`config.mk`:
```
export PLATFORM = ihp-sg13g2
export DESIGN_NAME = draw_engine_flat
export DESIGN_NICKNAME = d
export VERILOG_FILES = /design/src/rtl/draw_pkg.sv /design/src/rtl/draw_cmd_if.sv /design/src/rtl/draw_raster_counter.sv /design/src/rtl/draw_engine.sv /design/src/flat_wrapper.sv
export SDC_FILE = /design/constraint.sdc
export NUM_CORES = 1
export LEC_CHECK = 0
export BUFFER_PORTS_ARGS = -buffer_cell sg13g2_buf_2
export CORE_MARGIN = 20
export CORE_UTILIZATION = 38
export CTS_CLUSTER_SIZE = 6
export DETAILED_ROUTE_END_ITERATION = 10
export PLACE_DENSITY = 0.66
export SETUP_SLACK_MARGIN = 0.1
export SLEW_MARGIN = 15
export SYNTH_ARGS = -nofsm -noshare
export SYNTH_HDL_FRONTEND = slang
export SYNTH_SLANG_ARGS = --single-unit
```
`constraint.sdc`:
```
create_clock -name clk -period 2 [get_ports clk]
set_clock_uncertainty 0.2 [all_clocks]
set_input_delay 0.2 -clock clk [delete_from_list [all_inputs] [get_ports clk]]
set_output_delay 0.2 -clock clk [all_outputs]
set_load 0.05 [all_outputs]
```
`src/rtl/draw_pkg.sv`:
```
// rtl/draw_pkg.sv - shared mode/state types and default screen size for the draw engine
package draw_pkg;

  localparam int SCREEN_W_DEF = 160;
  localparam int SCREEN_H_DEF = 120;

  typedef enum logic [1:0] {
    FILL_ROM   = 2'd0,
    RECT_SOLID = 2'd1,
    RECT_ROM   = 2'd2,
    NOP        = 2'd3
  } draw_mode_t;

  typedef enum logic [1:0] {
    IDLE  = 2'd0,
    RUN   = 2'd1,
    DRAIN = 2'd2
  } draw_state_t;

endpackage

```
`src/rtl/draw_cmd_if.sv`:
```
// rtl/draw_cmd_if.sv - command channel into the draw engine
interface draw_cmd_if import draw_pkg::*; #(
  parameter int XW = 8,
  parameter int YW = 7,
  parameter int CW = 3,
  parameter int DW = 6
);

  logic          cmd_valid;
  logic          cmd_ready;
  draw_mode_t    cmd_mode;
  logic [XW-1:0] cmd_x;
  logic [YW-1:0] cmd_y;
  logic [DW-1:0] cmd_w;
  logic [DW-1:0] cmd_h;
  logic [CW-1:0] cmd_color;

  modport master (
    output cmd_valid, cmd_mode, cmd_x, cmd_y, cmd_w, cmd_h, cmd_color,
    input  cmd_ready
  );

  modport slave (
    input  cmd_valid, cmd_mode, cmd_x, cmd_y, cmd_w, cmd_h, cmd_color,
    output cmd_ready
  );

endinterface

```
`src/rtl/draw_raster_counter.sv`:
```
// rtl/draw_raster_counter.sv - row-major col/row scan with a linear address and last-pixel flag
module draw_raster_counter #(
  parameter int XW = 8,
  parameter int YW = 7,
  parameter int AW = 15
) (
  input  logic          clk,
  input  logic          reset,
  input  logic          en,
  input  logic [XW-1:0] w,
  input  logic [YW-1:0] h,
  output logic [XW-1:0] col,
  output logic [YW-1:0] row,
  output logic [AW-1:0] addr,
  output logic          last
);

  logic row_end;

  assign row_end = (col == w - XW'(1));
  assign last    = row_end && (row == h - YW'(1));

  // Wraps back to zero after the last pixel so the next command starts clean.
  always_ff @(posedge clk) begin
    if (reset) begin
      col  <= '0;
      row  <= '0;
      addr <= '0;
    end else if (en) begin
      if (last) begin
        col  <= '0;
        row  <= '0;
        addr <= '0;
      end else if (row_end) begin
        col  <= '0;
        row  <= row + YW'(1);
        addr <= addr + AW'(1);
      end else begin
        col  <= col + XW'(1);
        addr <= addr + AW'(1);
      end
    end
  end

endmodule

```
`src/rtl/draw_engine.sv`:
```
// rtl/draw_engine.sv - command-driven pixel plotter: fill, solid rect and ROM sprite with clipping/key
module draw_engine import draw_pkg::*; #(
  parameter int             SCREEN_W  = SCREEN_W_DEF,
  parameter int             SCREEN_H  = SCREEN_H_DEF,
  parameter int             XW        = 8,
  parameter int             YW        = 7,
  parameter int             CW        = 3,
  parameter int             DW        = 6,
  parameter int             AW        = 15,
  parameter bit             KEY_EN    = 1'b1,
  parameter logic [CW-1:0]  KEY_COLOR = '0
) (
  input  logic          clk,
  input  logic          reset,
  draw_cmd_if.slave     cmd,
  output logic [AW-1:0] rom_addr,
  input  logic [CW-1:0] rom_data,
  output logic [XW-1:0] x,
  output logic [YW-1:0] y,
  output logic [CW-1:0] color,
  output logic          writeEn,
  output logic          busy,
  output logic          done
);

  localparam logic [XW:0] SW_LIM = (XW+1)'(SCREEN_W);
  localparam logic [YW:0] SH_LIM = (YW+1)'(SCREEN_H);

  draw_state_t   state;
  draw_mode_t    mode_l;
  draw_mode_t    s1_mode;
  logic [XW-1:0] org_x;
  logic [YW-1:0] org_y;
  logic [XW-1:0] w_l;
  logic [YW-1:0] h_l;
  logic [CW-1:0] color_l;
  logic          ready_q;
  logic          drain_cnt;
  logic [DW-1:0] w_in;
  logic [DW-1:0] h_in;
  logic          run;

  logic [XW-1:0] col;
  logic [YW-1:0] row;
  logic          last;
  logic [XW:0]   px;
  logic [YW:0]   py;

  logic          s1_valid;
  logic          s1_clip;
  logic [XW-1:0] s1_x;
  logic [YW-1:0] s1_y;
  logic          keyed;

  assign w_in          = cmd.cmd_w;
  assign h_in          = cmd.cmd_h;
  assign run           = (state == RUN);
  assign cmd.cmd_ready = ready_q;
  assign busy          = !ready_q;

  draw_raster_counter #(
    .XW (XW),
    .YW (YW),
    .AW (AW)
  ) u_raster (
    .clk   (clk),
    .reset (reset),
    .en    (run),
    .w     (w_l),
    .h     (h_l),
    .col   (col),
    .row   (row),
    .addr  (rom_addr),
    .last  (last)
  );

  // One extra bit so off-screen pixels compare as clipped instead of wrapping.
  assign px = {1'b0, org_x} + {1'b0, col};
  assign py = {1'b0, org_y} + {1'b0, row};

  always_ff @(posedge clk) begin
    if (reset) begin
      state     <= IDLE;
      ready_q   <= 1'b1;
      done      <= 1'b0;
      drain_cnt <= 1'b0;
      mode_l    <= NOP;
      org_x     <= '0;
      org_y     <= '0;
      w_l       <= '0;
      h_l       <= '0;
      color_l   <= '0;
    end else begin
      done <= 1'b0;
      case (state)
        IDLE: begin
          if (cmd.cmd_valid) begin
            ready_q   <= 1'b0;
            mode_l    <= cmd.cmd_mode;
            color_l   <= cmd.cmd_color;
            drain_cnt <= 1'b0;
            if (cmd.cmd_mode == FILL_ROM) begin
              org_x <= '0;
              org_y <= '0;
              w_l   <= XW'(SCREEN_W);
              h_l   <= YW'(SCREEN_H);
              state <= RUN;
            end else begin
              org_x <= cmd.cmd_x;
              org_y <= cmd.cmd_y;
              w_l   <= XW'(w_in);
              h_l   <= YW'(h_in);
              if (cmd.cmd_mode == NOP || w_in == '0 || h_in == '0)
                state <= DRAIN;
              else
                state <= RUN;
            end
          end
        end
        RUN: begin
          if (last) begin
            state     <= DRAIN;
            drain_cnt <= 1'b0;
          end
        end
        DRAIN: begin
          if (drain_cnt) begin
            state   <= IDLE;
            ready_q <= 1'b1;
            done    <= 1'b1;
          end else begin
            drain_cnt <= 1'b1;
          end
        end
        default: state <= IDLE;
      endcase
    end
  end

  // rom_data arrives one cycle after rom_addr, alongside stage-1 coordinates.
  assign keyed = KEY_EN && (s1_mode == RECT_ROM) && (rom_data == KEY_COLOR);

  always_ff @(posedge clk) begin
    if (reset) begin
      s1_valid <= 1'b0;
      s1_clip  <= 1'b0;
      s1_x     <= '0;
      s1_y     <= '0;
      s1_mode  <= NOP;
      writeEn  <= 1'b0;
      x        <= '0;
      y        <= '0;
      color    <= '0;
    end else begin
      s1_valid <= run;
      s1_clip  <= (px >= SW_LIM) || (py >= SH_LIM);
      s1_x     <= px[XW-1:0];
      s1_y     <= py[YW-1:0];
      s1_mode  <= mode_l;
      writeEn  <= s1_valid && !s1_clip && !keyed;
      x        <= s1_x;
      y        <= s1_y;
      color    <= (s1_mode == RECT_SOLID) ? color_l : rom_data;
    end
  end

endmodule

```
`src/flat_wrapper.sv`:
```
// flat-port wrapper written by rule: the top's interface ports become plain ports
module draw_engine_flat import draw_pkg::*;
#(
  parameter int             SCREEN_W  = SCREEN_W_DEF,
  parameter int             SCREEN_H  = SCREEN_H_DEF,
  parameter int             XW        = 8,
  parameter int             YW        = 7,
  parameter int             CW        = 3,
  parameter int             DW        = 6,
  parameter int             AW        = 15,
  parameter bit             KEY_EN    = 1'b1,
  parameter logic [CW-1:0]  KEY_COLOR = '0
)
  (clk, reset, rom_addr, rom_data, x, y, color, writeEn, busy, done, cmd_cmd_valid, cmd_cmd_mode, cmd_cmd_x, cmd_cmd_y, cmd_cmd_w, cmd_cmd_h, cmd_cmd_color, cmd_cmd_ready);
  draw_cmd_if #(.XW(XW), .YW(YW), .CW(CW), .DW(DW)) cmd_i ();
  input  logic clk;
  input  logic reset;
  output logic [AW-1:0] rom_addr;
  input  logic [CW-1:0] rom_data;
  output logic [XW-1:0] x;
  output logic [YW-1:0] y;
  output logic [CW-1:0] color;
  output logic writeEn;
  output logic busy;
  output logic done;
  input wire logic [$bits(cmd_i.cmd_valid)-1:0] cmd_cmd_valid;
  input wire logic [$bits(cmd_i.cmd_mode)-1:0] cmd_cmd_mode;
  input wire logic [$bits(cmd_i.cmd_x)-1:0] cmd_cmd_x;
  input wire logic [$bits(cmd_i.cmd_y)-1:0] cmd_cmd_y;
  input wire logic [$bits(cmd_i.cmd_w)-1:0] cmd_cmd_w;
  input wire logic [$bits(cmd_i.cmd_h)-1:0] cmd_cmd_h;
  input wire logic [$bits(cmd_i.cmd_color)-1:0] cmd_cmd_color;
  output wire logic [$bits(cmd_i.cmd_ready)-1:0] cmd_cmd_ready;
  assign cmd_i.cmd_valid = cmd_cmd_valid;
  assign cmd_i.cmd_mode = cmd_cmd_mode;
  assign cmd_i.cmd_x = cmd_cmd_x;
  assign cmd_i.cmd_y = cmd_cmd_y;
  assign cmd_i.cmd_w = cmd_cmd_w;
  assign cmd_i.cmd_h = cmd_cmd_h;
  assign cmd_i.cmd_color = cmd_cmd_color;
  assign cmd_cmd_ready = cmd_i.cmd_ready;
  draw_engine #(.SCREEN_W(SCREEN_W), .SCREEN_H(SCREEN_H), .XW(XW), .YW(YW), .CW(CW), .DW(DW), .AW(AW), .KEY_EN(KEY_EN), .KEY_COLOR(KEY_COLOR)) u_core (.clk(clk), .reset(reset), .cmd(cmd_i), .rom_addr(rom_addr), .rom_data(rom_data), .x(x), .y(y), .color(color), .writeEn(writeEn), .busy(busy), .done(done));
endmodule
```
==> impl_metrics.csv, run 1 <==
group,metric,value,unit
place,port_buffers,74,
logic_synthesis,synth_ff_type,"dfrbpq_1",
floorplanning,die_w,202,um
grt,grtUsageTotal,0.0575,
logic_synthesis,yosysSeqAreaShare,0.523,
power_and_ir_drop,p_total,5.55,mW
routing,drtAntennaViolNets,0,
floorplanning,rows,42,
sta,hold_violations,0,
layout,drive_gt1_frac,0.126,
sta,setup-violations-final,0,
worst_hold_path,hp-class,"reg2reg",
sta,fin_crit_sh,0.880,
power_and_ir_drop,power_density,438,nW/um2
sta,max_slew_margin,0.824,
run,maxCapViolations,0,
sta,tightest_slew,0.442,ns
floorplanning,die_y,202,um
clock_tree,clock_tree.buffer_depth,2,
clock_tree,htree_levels,4,
status,violations,"fanout limit",
layout,fin_nets,865,
logic_synthesis,syn_area,9940,um2
power_and_ir_drop,ir_worst_vdd,5.55,mV
logic_synthesis,ys_warn_count,1,
floorplanning,die-area,40700,um2
setup_path,arrival,1.71,ns
routing,avgViaCountPerCell,5.13,
power_and_ir_drop,p_leak,873,nW
floorplanning,core_area,25600,um2
layout,final-seq-area,5190,um2
setup_path,worstPathMaxFanout,8,
logic_synthesis,syn_inst,598,
place,dp_hpwl,13300,um
logic_synthesis,yosysUniqueCellTypes,34,
grt,grt_max_degree,17,
layout,nFillCells,1509,
routing,wire_per_inst,20.6,um
grt,grt_remaining_overflow,0,
grt,antenna_found_initial,0,
floorplanning,n_tap_cell,0,
clock_tree,insertion_delay,0.30,ns
clock_tree,clk_pin_slew,0.03,ns
sta,tns,0,ns
floorplanning,boundaryPins,75,
clock_tree,cts_buffers,17,
layout,area.growth.synth_to_final,27.5,%
sta,drv_slew,0,
layout,insertedDiodeCount,0,
setup_path,cp.required,1.95,ns
setup_path,startpoint_type,"register",
grt,grt_pass1_vias,4509,
clock_tree,cts_root_buffer,"buf_8",
floorplanning,start_util,0.388,
sta,max_clock_freq,0.568,GHz
logic_synthesis,synth_area_per_cell,16.6,um2
logic_synthesis,ys_ff_latch,106,
clock_tree,cts_tree,"built",
layout,multiInputGateArea,4160,um2
grt,grt_pass1_wl,27400,um
setup_path,cp-end-kind,"register",
sta,fanout_violations,1,
routing,wl,17100,um
sta,rsz0062_at_grt,"false",
setup_path,critPathKind,"reg2reg",
status,status,"finished with violations",
routing,drt_iter0_drc,174,
clock_tree,clock-sinks,106,
routing,vias,4267,
routing,drc,0,
routing,firstDrtPassIters,4,
sta,period_needed,1.76,ns
place,place.gp.congestion,0.522,
==> stage by stage <==
stage	std cells	area, um2	util	hold slack [ns]	setup slack, ns
6_report	831	12700	0.495	0.0524	0.239
5_1_grt	831	12700	0.495	0.0626	0.101
4_1_cts	822	12600	0.492	0.0544	0.100
3_5_place_dp	761	11200	0.437	0.0483	0.0797
3_3_place_gp	761	11200	0.437	0.0482	0.168
2_1_floorplan	703	10700	-	0.0244	0.219
==> cell type report <==
cell class,instances,share of cell area
clock buffers,17,0.0591
multi-input cells,414,0.328
clock inverters,6,0.00258
tie cells,106,0.0607
flip-flops and latches,106,0.410
repair buffers,153,0.127
inverters,29,0.0125
==> state kept, by name, indices dropped and copies added (netlist names), 2 cells and up <==
| name | count |
|---|---|
| u_core.u_raster.col | 8 |
| u_core.s1_mode | 2 |
| u_core.color | 3 |
| u_core.u_raster.row | 7 |
| u_core.y | 7 |
| u_core.u_raster.addr | 15 |
| u_core.state | 2 |
| u_core.color_l | 3 |
| u_core.org_x | 8 |
| u_core.h_l | 6 |
| u_core.w_l | 7 |
| u_core.x | 8 |
| u_core.s1_x | 8 |
| u_core.org_y | 7 |
| u_core.mode_l | 2 |
| u_core.s1_y | 7 |
==> cell usage after synthesis (16+ instances only) <==
master | count | area, um2
o21ai_1 | 29 | 263
nand2_1 | 44 | 319
dfrbpq_1 | 106 | 5190
nor3_1 | 16 | 145
a22oi_1 | 30 | 325
nor2_1 | 95 | 689
nand3_1 | 17 | 154
nor2b_1 | 20 | 181
xor2_1 | 18 | 261
xnor2_1 | 44 | 639
inv_1 | 29 | 158
buf_1 | 40 | 290
a21oi_1 | 20 | 181
==> power breakdown <==
group,switching (mW),internal [mW]
sequential,0.0798,3.06
clock,0.601,1.21
combinational,0.340,0.263
==> logic make-up (layout without fill, tap and decap cells) <==
group / Yosys count / after routing / synth area share
flops: 106 / 106 / 0.523
mux: 8 / 8 / 0.0166
xor+xnor: 62 / 62 / 0.0906
simple gates: 252 / 252 / 0.215
buf+inv: 77 / 205 / 0.0588
other cells: 1 / 106 / 0.000730
compound gates: 92 / 92 / 0.0956
==> placed cells by master, fill, tap and decap left out, types with 29 or more instances in the layout <==
| cell | n |
|---|---|
| tiehi | 106 |
| dfrbpq_1 | 105 |
| nor2_1 | 94 |
| buf_2 | 78 |
| xnor2_1 | 44 |
| nand2_1 | 43 |
| dlygate4sd3_1 | 38 |
| inv_1 | 35 |
| buf_1 | 35 |
| a22oi_1 | 30 |
| o21ai_1 | 29 |
==> metal layers <==
metal,vias to the layer above,routed length [um],global-route usage
Metal3,43,7610,0.0952
Metal1,2429,-,-
Metal2,1795,9290,0.140
Metal5,-,0,0
Metal4,0,241,0
==> worst max-delay path: stages, from the launching register on <==
cell      delay [ns]
dfrbpq_1        0.27
a22oi_1         0.14
nor3_1          0.07
a221oi_1        0.14
buf_1           0.18
o21ai_1         0.07
a221oi_1        0.16
nand3_1         0.11
a221oi_1        0.12
o21ai_1         0.15
==> repair_timing <==
item	CTS	global route
setup buffers	0	9
endpoints found under the hold margin	41	0
pin swaps	0	7
endpoints found under the setup margin	9	28
gates resized for setup	1	4
hold buffers	38	0
==> final timing paths <==
kind	startpoint	slack, ns	depth (start not counted)	to
hold reg to reg	u_core.s1_clip	0.05	1	u_core.writeEn
setup reg to reg	u_core.u_raster.col[1]	0.24	9	u_core.s1_clip
setup / recovery	u_core.u_raster.col[1]	0.24	9	u_core.s1_clip
hold / removal	u_core.s1_clip	0.05	1	u_core.writeEn
Power figures use the tool's default switching activity.
==> run 2: changes to the inputs <==
--- a/config.mk
+++ b/config.mk
@@ -11,6 +11,7 @@
 export CTS_CLUSTER_SIZE = 6
 export DETAILED_ROUTE_END_ITERATION = 10
 export PLACE_DENSITY = 0.66
+export REMOVE_ABC_BUFFERS = 1
 export SETUP_SLACK_MARGIN = 0.1
 export SLEW_MARGIN = 15
 export SYNTH_ARGS = -nofsm -noshare
==> run 2 against run 1 <==
  * The run still ends with fanout limit unresolved
  * First-iteration DRC count decreased by 1.1%
  * Clock-buffer cell count unchanged
  * Critical path depth increased by 2
  * Via count increased by 0.14%
  * Cell count decreased by 0.12%
  * Register-to-register slack got worse by 0.02 ns
  * Flip-flop and latch count unchanged
  * Non-clock buffer count decreased by 1
  * Cell area decreased by 0.16%
  * Combinational power decreased by 0.7%
  * Fmax decreased by 1.4%
  * Largest power group unchanged
==> impl_metrics.csv, run 2 (synthesized netlist as in run 1, its figures left out) <==
group,metric,value,unit
setup_path,slowest_delay,0.22,ns
layout,insertedDiodeCount,0,
worst_hold_path,hp-class,"reg2reg",
power_and_ir_drop,p_leak,872,nW
power_and_ir_drop,intPower,4.53,mW
setup_path,worst-path-buf-inv,3,
grt,grtUsageTotal,0.0582,
sta,drv_slew,0,
grt,grt_max_degree,17,
grt,grt_pass1_wl,27600,um
sta,tightest_slew,0.345,ns
floorplanning,die-area,40700,um2
layout,layout_common_cells,"tiehi (106), dfrbpq_1 (105), nor2_1 (95), buf_2 (79), xnor2_1 (44)",
routing,wl,17100,um
layout,regMostFlops,"u_core.u_raster.addr",
setup_path,r2r_cells,11,
layout,drive_gt1_frac,0.124,
routing,avgViaCountPerCell,5.15,
routing,drc,0,
power_and_ir_drop,switching_power,1.03,mW
sta,timing.hold.ws,0.0434,ns
routing,wl_metal3,7500,um
setup_path,cp.required,1.99,ns
setup_path,crit_top_cell,"buf_2",
routing,highest_layer,"Metal4",
run,maxCapViolations,0,
routing,drt_iter0_drc,172,
sta,max_slew_margin,0.862,
clock_tree,cts_tree,"built",
status,violations,"fanout limit",
floorplanning,boundaryPins,75,
sta,max_clock_freq,0.560,GHz
power_and_ir_drop,p_sw_frac,0.185,
floorplanning,die_y,202,um
setup_path,worstPathMaxFanout,8,
routing,firstDrtPassIters,4,
routing,metal2Wirelength,9420,um
clock_tree,clock-sinks,106,
clock_tree,clk_pin_slew,0.03,ns
routing,vias,4273,
routing,drtAntennaViolNets,0,
clock_tree,insertion_delay,0.31,ns
sta,fin_crit_sh,0.893,
floorplanning,start_util,0.388,
clock_tree,htree_levels,4,
power_and_ir_drop,power_density,440,nW/um2
grt,grt_remaining_overflow,0,
power_and_ir_drop,comb_power_share,0.107,
grt,antenna_found_initial,0,
clock_tree,cts_buffers,17,
layout,fin_nets,864,
sta,fanout_violations,1,
sta,period_needed,1.79,ns
setup_path,slowest_stage,"dfrbpq_1",
setup_path,worst_path_dominant_cell_family,"simple AND/OR/NAND/NOR gates",
setup_path,critPathKind,"reg2reg",
sta,setup-violations-final,0,
routing,wire_per_inst,20.6,um
floorplanning,die_w,202,um
power_and_ir_drop,seqPwrFrac,0.565,
floorplanning,n_tap_cell,0,
status,status,"finished with violations",
grt,grt_pass1_vias,4556,
clock_tree,cts_root_buffer,"buf_8",
power_and_ir_drop,ir_worst_vdd,7.42,mV
layout,final_common_cell,"tiehi",
sta,hold_violations,0,
floorplanning,rows,42,
place,port_buffers,74,
setup_path,cp-end-kind,"register",
setup_path,cp_num_cells,11,
routing,dr_wl_metal4,182,um
setup_path,cp_cell_sequence,"xnor2_1 > buf_1 > nor3_1 > o21ai_1 > a221oi_1 > buf_2 > and3_1 > nand2_1 > nand2_2 > buf_2 > nor2_1",
sta,tns,0,ns
clock_tree,clock_tree.buffer_depth,2,
floorplanning,core_area,25600,um2
layout,largest_reg_flops,15,
worst_hold_path,whs_path_depth,1,
place,dp_hpwl,13000,um
setup_path,arrival,1.78,ns
power_and_ir_drop,pwr-share-clk,0.328,
sta,rsz0062_at_grt,"false",
setup_path,startpoint_type,"register",
place,place.gp.congestion,0.510,
layout,area.growth.synth_to_final,27.3,%
layout,nFillCells,1522,
[run 2: cell types whose count changed in the layout (fill, tap and decap cells not counted), sizes merged]
cell,delta
buf,-1
[run 2: path summary, 6_finish.rpt]
| path | startpoint | end | slack (ns) |
|---|---|---|---|
| setup / recovery | u_core.w_l[4] | u_core.u_raster.addr[7] | 0.21 |
| hold / removal | u_core.s1_clip | u_core.writeEn | 0.04 |
| setup reg to reg | u_core.w_l[4] | u_core.u_raster.addr[7] | 0.21 |
| hold reg to reg | u_core.s1_clip | u_core.writeEn | 0.04 |
[run 2: cell type report]
type	count	area, um2	share of cell area
clock inverters	6	32.7	0.00258
clock buffers	17	749	0.0592
flip-flops and latches	106	5190	0.410
multi-input cells	414	4160	0.329
tie cells	106	769	0.0608
inverters	29	158	0.0125
repair buffers	152	1590	0.126
[run 2: routing by layer]
| metal | GRT usage | vias up |
|---|---|---|
| Metal3 | 0.0969 | 39 |
| Metal4 | 0 | 0 |
| Metal2 | 0.140 | 1812 |
| Metal1 | - | 2422 |
| Metal5 | 0 | - |
[run 2: through the flow]
| step | area, um2 | power [mW] | std cells | setup slack, ns | util |
|---|---|---|---|---|---|
| floorplan | 10300 | 3.53 | 655 | 0.135 | - |
| CTS | 12600 | 5.61 | 826 | 0.128 | 0.493 |
| detailed placement | 11200 | 3.72 | 764 | 0.0905 | 0.438 |
| global placement | 11200 | 3.71 | 764 | 0.143 | 0.438 |
| finish | 12700 | 5.56 | 830 | 0.215 | 0.494 |
| global route | 12700 | 5.78 | 830 | 0.103 | 0.494 |
[run 2: power groups by stage]
stage	clock [mW]	combinational, mW	sequential, mW
4_1_cts	1.87	0.597	3.14
3_3_place_gp	0	0.544	3.17
6_report	1.82	0.598	3.14
5_1_grt	1.96	0.664	3.16
3_5_place_dp	0	0.547	3.17
2_1_floorplan	0	0.333	3.19
[run 2: what timing repair did]
action,in CTS,in global routing
setup buffers,1,4
pin swaps,1,4
endpoints found under the hold margin,39,0
resized for setup,0,4
hold buffers,38,0
setup endpoints to repair,7,17
[run 2: worst register-to-register path: cells and delay by family (launching register included)]
family                    cells  stage delay [ns]
AOI/OAI and AO/OA             2             0.23
buffers and inverters         3             0.36
and+or+nand+nor               5             0.52
xor gates and xnor gates      1             0.15
DFF                           1             0.22
==> run 3: changes to the inputs <==
--- a/config.mk
+++ b/config.mk
@@ -6,6 +6,7 @@
 export NUM_CORES = 1
 export LEC_CHECK = 0
 export BUFFER_PORTS_ARGS = -buffer_cell sg13g2_buf_2
+export CORE_ASPECT_RATIO = 1.25
 export CORE_MARGIN = 20
 export CORE_UTILIZATION = 38
 export CTS_CLUSTER_SIZE = 6
==> run 3 against run 2 <==
  * The flow still finishes with violations (fanout limit)
  * Critical path depth shrank 2
  * Clock power is essentially flat
  * Clock-buffer cell count is the same
  * Die area grew 0.20%
  * Via count shrank 0.14%
  * Combinational power grew 1%
  * Sequential share of layout area shrank 0.12 points
  * Cell count grew 0.72%
  * Critical path type unchanged
  * Largest cell class unchanged
  * Highest routed layer unchanged
==> impl_metrics.csv, run 3 (synthesized netlist as in run 1, its figures left out) <==
group,metric,value,unit
status,status,"finished with violations",
status,violations,"fanout limit",
power_and_ir_drop,switching_power,1.02,mW
sta,hold_violations,0,
clock_tree,insertion_delay,0.30,ns
sta,fanout_violations,1,
setup_path,worstReg2RegStart,"u_core.w_l[0]",
place,dp.cells,764,
routing,wl,16700,um
floorplanning,core_area,25700,um2
grt,grt_pass1_wl,26200,um
setup_path,worstPathMaxFanout,7,
place,port_buffers,74,
power_and_ir_drop,comb_power_share,0.109,
power_and_ir_drop,p_sw_frac,0.184,
clock_tree,clk_pin_slew,0.03,ns
setup_path,critPathLaunch,"u_core.w_l[0]",
sta,tns,0,ns
sta,max_clock_freq,0.563,GHz
sta,rsz0062_at_grt,"true",
place,dp_hpwl,12800,um
grt,antenna_found_initial,0,
grt,grt_pass1_vias,4292,
routing,firstDrtPassIters,4,
grt,grt_remaining_overflow,0,
sta,period_needed,1.78,ns
floorplanning,die_y,221,um
sta,setup-violations-final,0,
routing,highest_layer,"Metal4",
routing,dr_wl_metal4,165,um
sta,drv_slew,0,
floorplanning,start_util,0.387,
floorplanning,boundaryPins,75,
run,maxCapViolations,0,
grt,grt_max_degree,17,
worst_hold_path,hp-class,"in2reg",
clock_tree,cts_root_buffer,"buf_8",
power_and_ir_drop,power_density,438,nW/um2
layout,multiInputGateArea,4180,um2
layout,final-seq-area,5200,um2
power_and_ir_drop,intPower,4.54,mW
layout,regMostFlops,"u_core.u_raster.addr",
floorplanning,die-area,40800,um2
layout,nFillCells,1503,
routing,wl_metal3,6830,um
routing,drc,0,
clock_tree,clock-sinks,106,
clock_tree,clock_tree.buffer_depth,2,
power_and_ir_drop,pwr-share-clk,0.326,
sta,fin_crit_sh,0.888,
layout,layout_common_cells,"tiehi (106), dfrbpq_1 (101), nor2_1 (94), buf_2 (79), xnor2_1 (44)",
layout,largest_reg_flops,15,
clock_tree,cts_tree,"built",
routing,vias,4267,
floorplanning,rows,47,
place,place.gp.congestion,0.503,
routing,wire_per_inst,20.0,um
power_and_ir_drop,seqPwrFrac,0.565,
setup_path,cp-end-kind,"register",
clock_tree,cts_buffers,17,
routing,drt_iter0_drc,132,
sta,tightest_slew,0.300,ns
setup_path,cp.required,1.94,ns
routing,metal2Wirelength,9730,um
setup_path,arrival,1.71,ns
setup_path,startpoint_type,"register",
setup_path,critPathKind,"reg2reg",
layout,stdcell_count,836,
floorplanning,die_w,185,um
layout,fin_nets,870,
power_and_ir_drop,p_leak,879,nW
layout,final_common_cell,"tiehi",
worst_hold_path,hold_start,"cmd_cmd_valid",
layout,area.growth.synth_to_final,27.9,%
clock_tree,htree_levels,4,
layout,insertedDiodeCount,0,
routing,drtAntennaViolNets,0,
layout,drive_gt1_frac,0.133,
grt,grtUsageTotal,0.0560,
routing,avgViaCountPerCell,5.10,
sta,max_slew_margin,0.880,
floorplanning,n_tap_cell,0,
power_and_ir_drop,ir_worst_vdd,4.65,mV
run 3: what timing repair did:
item	CTS	global route
setup buffers	1	12
resized for setup	1	11
pin swaps	1	8
endpoints found under the setup margin	14	19
hold buffers	36	0
endpoints found under the hold margin	37	0
run 3: cell type report:
type,instances,area share
Clock inverter,6,0.00257
Inverter,29,0.0124
Clock buffer,17,0.0589
Sequential cell,106,0.409
Multi-Input combinational cell,414,0.329
Tie cell,106,0.0605
Timing Repair Buffer,158,0.128
run 3: path summary, 6_finish.rpt:
path                                         to  slack (ns)  cells past startpoint
worst max-delay path            u_core.state[1]        0.22                      9
worst min register to register      u_core.y[6]        0.06                      1
worst min-delay path            u_core.state[1]        0.04                      4
worst max register to register  u_core.state[1]        0.22                      9
run 3: power by group through the flow:
stage               Combinational (mW)  Clock [mW]  Sequential [mW]
floorplan                        0.333           0             3.19
global placement                 0.548           0             3.16
detailed placement               0.548           0             3.17
CTS                              0.597        1.86             3.14
global route                     0.669        1.93             3.16
finish                           0.605        1.81             3.14
run 3: critical path: stages, from the launching register on:
cell,delay (ns)
dfrbpq_2,0.21
or3_1,0.17
nor3_1,0.12
o21ai_1,0.08
a221oi_1,0.25
buf_1,0.12
buf_1,0.06
buf_1,0.06
nand3_1,0.13
a221oi_1,0.20
run 3: layer usage:
| metal | track usage | vias up |
|---|---|---|
| Metal1 | - | 2433 |
| Metal2 | 0.147 | 1792 |
| Metal3 | 0.0840 | 42 |
| Metal4 | 0 | 0 |
| Metal5 | 0 | - |
run 3: stage by stage:
step	hold WS, ns	power (mW)	cell area [um2]	setup slack [ns]	util
after global placement	0.0472	3.71	11200	0.143	0.437
after detailed placement	0.0489	3.72	11200	0.0775	0.437
after global routing	0.0441	5.75	12700	0.0681	0.495
final	0.0359	5.56	12700	0.225	0.495
after floorplan	0.0242	3.53	10300	0.135	-
after CTS	0.0165	5.60	12600	0.116	0.491
